**config.mk**
```make
export PLATFORM = ihp-sg13g2
export DESIGN_NAME = regfile_bypass
export DESIGN_NICKNAME = d
export VERILOG_FILES = /design/src/rtl/regfile_bypass.sv
export SDC_FILE = /design/constraint.sdc
export NUM_CORES = 2
export LEC_CHECK = 0
export BUFFER_PORTS_ARGS = -buffer_cell sg13g2_buf_2
export CAP_MARGIN = 20
export CORE_ASPECT_RATIO = 1.1
export CORE_MARGIN = 24
export CORE_UTILIZATION = 50
export CTS_BUF_LIST = sg13g2_buf_16
export CTS_CLUSTER_DIAMETER = 80
export CTS_CLUSTER_SIZE = 4
export DETAILED_ROUTE_END_ITERATION = 16
export PLACE_DENSITY = 0.64
export RECOVER_POWER = 100
export SYNTH_ARGS = -nofsm -noshare
export SYNTH_HDL_FRONTEND = slang
export SYNTH_SLANG_ARGS = --single-unit
export TNS_END_PERCENT = 20
```
**constraint.sdc**
```tcl
create_clock -name Clk -period 89.1 [get_ports Clk]
set_input_delay 17.82 -clock Clk [delete_from_list [all_inputs] [get_ports Clk]]
set_output_delay 17.82 -clock Clk [all_outputs]
set_load 0.05 [all_outputs]
```
**src/rtl/regfile_bypass.sv**
```systemverilog
// Multi-read-port register file with a hardwired zero register, same-cycle
// write-to-read bypass and a per-register busy scoreboard for issue tracking.
module regfile_bypass #(
  parameter int WIDTH    = 64,
  parameter int DEPTH    = 32,
  parameter int NUM_READ = 2,
  parameter int ZERO_REG = 31,
  parameter int ADDR_W   = $clog2(DEPTH)
) (
  input  logic                         Clk,
  input  logic                         Reset,
  input  logic                         RegWrite,
  input  logic [ADDR_W-1:0]            WriteAddr,
  input  logic [WIDTH-1:0]             WriteData,
  input  logic [NUM_READ*ADDR_W-1:0]   ReadAddr,
  output logic [NUM_READ*WIDTH-1:0]    ReadData,
  output logic [NUM_READ-1:0]          ReadBusy,
  input  logic                         IssueValid,
  input  logic [ADDR_W-1:0]            IssueAddr,
  output logic                         AnyBusy
);

  localparam bit                ZERO_EN  = (ZERO_REG < DEPTH);
  localparam logic [ADDR_W-1:0] ZERO_IDX = ADDR_W'(ZERO_REG);

  logic [WIDTH-1:0] regs [DEPTH];
  logic [DEPTH-1:0] busy_reg;
  logic [DEPTH-1:0] busy_next;

  logic write_en;
  logic issue_en;
  logic bypass_active;

  assign write_en      = RegWrite && !(ZERO_EN && (WriteAddr == ZERO_IDX));
  assign issue_en      = IssueValid && !(ZERO_EN && (IssueAddr == ZERO_IDX));
  // Bypass is suppressed while reset is high so every read returns zero.
  assign bypass_active = RegWrite && !Reset;

  // Clear before set: a new producer issuing to the retiring register keeps it busy.
  always_comb begin
    busy_next = busy_reg;
    if (write_en) begin
      busy_next[WriteAddr] = 1'b0;
    end
    if (issue_en) begin
      busy_next[IssueAddr] = 1'b1;
    end
  end

  always_ff @(posedge Clk or posedge Reset) begin
    if (Reset) begin
      for (int i = 0; i < DEPTH; i++) begin
        regs[i] <= '0;
      end
      busy_reg <= '0;
    end else begin
      if (write_en) begin
        regs[WriteAddr] <= WriteData;
      end
      busy_reg <= busy_next;
    end
  end

  generate
    for (genvar gi = 0; gi < NUM_READ; gi++) begin : g_read
      logic [ADDR_W-1:0] rd_addr;
      logic              rd_zero;
      logic              rd_hit;

      assign rd_addr = ReadAddr[gi*ADDR_W +: ADDR_W];
      assign rd_zero = ZERO_EN && (rd_addr == ZERO_IDX);
      assign rd_hit  = bypass_active && (WriteAddr == rd_addr);

      assign ReadData[gi*WIDTH +: WIDTH] = (Reset || rd_zero) ? '0 :
                                           rd_hit            ? WriteData :
                                                               regs[rd_addr];
      assign ReadBusy[gi] = busy_reg[rd_addr] && !rd_hit && !rd_zero;
    end
  endgenerate

  assign AnyBusy = |busy_reg;

endmodule

```
==> results.txt <==
The run finished, with violations left. The checks that failed: fanout limit. The post-cts gate resize count is 0, and the minimum clock period is 40.75 ns. During placement, the flow inserted port buffers numbering 218. First-pass iteration count of the detailed router: 7. The register with the most flip-flops in the layout has 1984 of them.

Pin placement for this block handled 219 I/O pins. Buffers inserted to repair hold after CTS numbered 0. The maximum fanout along the worst path came out at 8.

Summed over all layers, the routed wires come to 596000 um. The multi-input combinational cells in the finished layout cover a total of 0.0910 sq mm. Setup total negative slack on the finished layout was measured at 0 ns. The global placement routability congestion was 0.515.

TritonCTS built the clock tree. Summing over every cut layer, the via total after detailed routing is 83.4k. The H-tree was split into 7 levels.

For this run, the post-layout net count is 9822. After floorplanning, the core was sized to cover 0.405 sq mm. Across the VDD grid, the largest voltage drop is 386 uV.

The initial antenna violation count was 17; the mean cell area of the mapped netlist was 24.3 sq um. The number of fill cells in the layout is 19.1k, and the wire length per cell is 61.1 um. Setup repair after global routing left no endpoint under its margin. The switching share of power came out at 19.2%.

The worst setup path is of the in -> out kind. For the number of hold violations in the final report, the log shows 0. The logs give 0.0987 sq mm for the total area of sequential cells and 0 ns for the worst setup skew after layout. The tapcell count is 0, and the fraction of layout instances using a drive strength above 1 is 7.87%. Walking the worst path, the cells encountered are buf_2 -> buf_1 -> buf_1 -> xor2_1 -> nor4_1 -> nand2_1 -> buf_1 -> nor2_1 -> buf_1 -> buf_1 -> and2_1 -> a21o_1 -> buf_1. After technology mapping, the gate count stands at 8371. The cell that appears most often on the critical path is sg13g2_buf_1.

Switching power: 0.652 mW. The sequential share of power came out at 45.8%. The remaining routing DRC violations was 0; the total overflow reported by the global router was 0. Setup violations remaining at the end of the flow were counted as 0. Data arrives at the worst endpoint at 22.93 ns. The chip height is 717 um, and the internal power is 2.72 mW. For the count of final max-slew check failures, the log shows 0.

Most frequently used flop master after synthesis: sg13g2_dfrbpq_1. The share of total power dissipated in the clock network is 43.7%. STA classifies the critical path endpoint as an output pin. In this run the worst hold path is classified as reg -> reg. Max-cap violations in this run came to 0. The run gives 35.7% as the normalized max-slew margin. At the later pin of the worst-skew pair, clock insertion delay measures 0.48 ns.

The half-perimeter wire length of the detailed placement result came out at 436000 um. The standard cell with the maximum stage delay on the critical path was sg13g2_nor2_1. The count of nets left with antenna violations once routing finished came out at 0.

For the via count of the first global-routing pass, the log shows 82.7k. Clock root buffer: sg13g2_buf_16. The max-fanout violation count is 3, and the initial standard-cell utilization of the core is 50.3%. After detailed routing, the number of vias per cell comes to 8.55. The peak clock frequency supported by timing was 24.5 MHz. Number of buffers added by the clock tree synthesis step: 654.

No sink is reached through more buffers than the 4 on the longest clock path. The stage delay of the slowest cell on the critical path is 0.96 ns, and the horizontal extent of the die is 656 um. The floorplan has 176 rows.

Global routing used 15.7% of the available tracks across all layers. The die area was 0.471 sq mm. The tightest hold path in the finished design has a slack of 0.293 ns. Summed over all cells, the static leakage comes to 12800 nW. The largest net degree at the start of global routing came out at 17.

After clock tree synthesis, the setup repair step added 0 buffers. The summed instance area of the synthesized netlist was 0.203 sq mm; the count of clock tree sinks was 2015. The first global-routing pass estimated 815000 um of wire.

The clock-pin transition on the worst setup and hold timing paths was 0.02 ns. The power per standard cell area is 14.5 mW/mm^2, and the net count after synthesis is 8459. The run gives 7121 as the detailed router's first-iteration violation count.

For the pin with the worst max-slew slack, the measured transition is 1.61 ns. The proportion of synthesized chip area in sequential cells is 48.5%. At the worst endpoint, the required time is 71.28 ns.

Synthesis inferred 2015 register bits. STA classifies the critical path startpoint as a primary input. The run gives 10.5% as the combinational group share of total power.

The count of synthesis-stage warnings from yosys is 1, and the unique cell type count in the Yosys netlist is 36. Of the available clock period, the critical path in the final layout requires 45.7%. The area growth from synthesis to layout is 14.4%.
-- Yosys cell counts (28+ instances only) --
cell type | count | area [sq um]
sg13g2_a21o_1 | 89 | 1130
sg13g2_a21oi_1 | 126 | 1140
sg13g2_a221oi_1 | 125 | 1810
sg13g2_a22oi_1 | 173 | 1880
sg13g2_and2_1 | 28 | 254
sg13g2_buf_1 | 308 | 2240
sg13g2_buf_2 | 229 | 2080
sg13g2_buf_4 | 306 | 4440
sg13g2_buf_8 | 199 | 4690
sg13g2_dfrbpq_1 | 2015 | 98700
sg13g2_inv_1 | 47 | 256
sg13g2_mux2_1 | 1974 | 35800
sg13g2_mux4_1 | 854 | 32500
sg13g2_nand2_1 | 421 | 3060
sg13g2_nand2b_1 | 233 | 2110
sg13g2_nand3_1 | 41 | 372
sg13g2_nor2_1 | 165 | 1200
sg13g2_nor2b_1 | 36 | 327
sg13g2_nor4_1 | 51 | 555
sg13g2_o21ai_1 | 793 | 7190
sg13g2_or2_1 | 75 | 680
-- worst max-delay path: cells and delay by family --
family,cells,cell delay [ns]
AOI/OAI and AO/OA,1,0.10
xor gates and xnor gates,1,0.16
buffers and inverters,7,2.42
and+or+nand+nor,4,2.41
-- kinds of logic (layout without fill, tap and decap cells) --
family                 after synthesis  after routing  synth area share, %
XOR/XNOR                            10             10               0.0713
multiplexers                      2828           2828                 33.6
AO/OA/AOI/OAI                     1307           1307                 6.47
buffers and inverters             1093           2471                 6.75
AND/OR/NAND/NOR                   1118           1118                 4.61
flip-flops                        2015           2015                 48.5
other                                0              5                    0
-- layer usage --
metal	routed length (um)	track usage, %	vias to the layer above
Metal3	272000	25.8	4070
Metal1	-	-	36700
Metal5	1810	0.0837	-
Metal2	280000	36.4	42500
Metal4	42500	1.50	144
-- through the flow --
step | cell area, sq um | utilization [%] | power, mW | worst slack, ns | cells
after detailed placement | 203000 | 50.2 | 1.90 | 48.87 | 9077
after global placement | 203000 | 50.2 | 1.89 | 48.93 | 9077
final | 233000 | 57.5 | 3.39 | 48.35 | 9754
after floorplan | 203000 | - | 1.97 | 22.71 | 8371
after CTS | 233000 | 57.6 | 3.36 | 48.85 | 9748
after global routing | 233000 | 57.5 | 3.44 | 48.31 | 9749
-- layout by cell type, fill, tap and decap left out, drive strengths merged --
cell type / n
a21o: 89
a21oi: 127
a221oi: 125
a22oi: 173
and2: 28
and3: 1
and4: 5
antennanp: 5
buf: 2406
dfrbpq: 2015
inv: 65
mux2: 1974
mux4: 854
nand2: 426
nand2b: 233
nand3: 41
nand3b: 2
nand4: 10
nor2: 169
nor2b: 36
nor3: 19
nor4: 52
o21ai: 793
or2: 75
or3: 12
or4: 9
xnor2: 5
xor2: 5
-- final timing paths --
path | start | endpoint | slack (ns) | cells after the start
worst max-delay path | ReadAddr[1] | ReadData[15] | 48.35 | 13
worst min-delay path | regs[1652] | regs[1652] | 0.29 | 2
worst max register to register | regs[67] | regs[67] | 88.55 | 1
max in group asynchronous | Reset | regs[1305] | 67.69 | 15
worst min register to register | regs[1652] | regs[1652] | 0.29 | 2
min in group asynchronous | Reset | regs[174] | 17.96 | 2
-- area by class of cell --
cell class,instances,share of cell area [%]
Sequential cell,2015,42.4
Multi-Input combinational cell,5263,39.1
Clock buffer,657,12.8
Timing Repair Buffer,1749,5.53
Inverter,51,0.122
Clock inverter,14,0.0382
Antenna cell,5,0.0117
-- power groups by stage --
stage,registers [mW],clock network [mW],logic [mW]
detailed placement,1.55,0,0.348
finish,1.55,1.48,0.355
global placement,1.55,0,0.344
floorplan,1.69,0,0.281
CTS,1.55,1.46,0.351
global route,1.56,1.50,0.375
No activity file was read; power rests on OpenSTA's default activity.
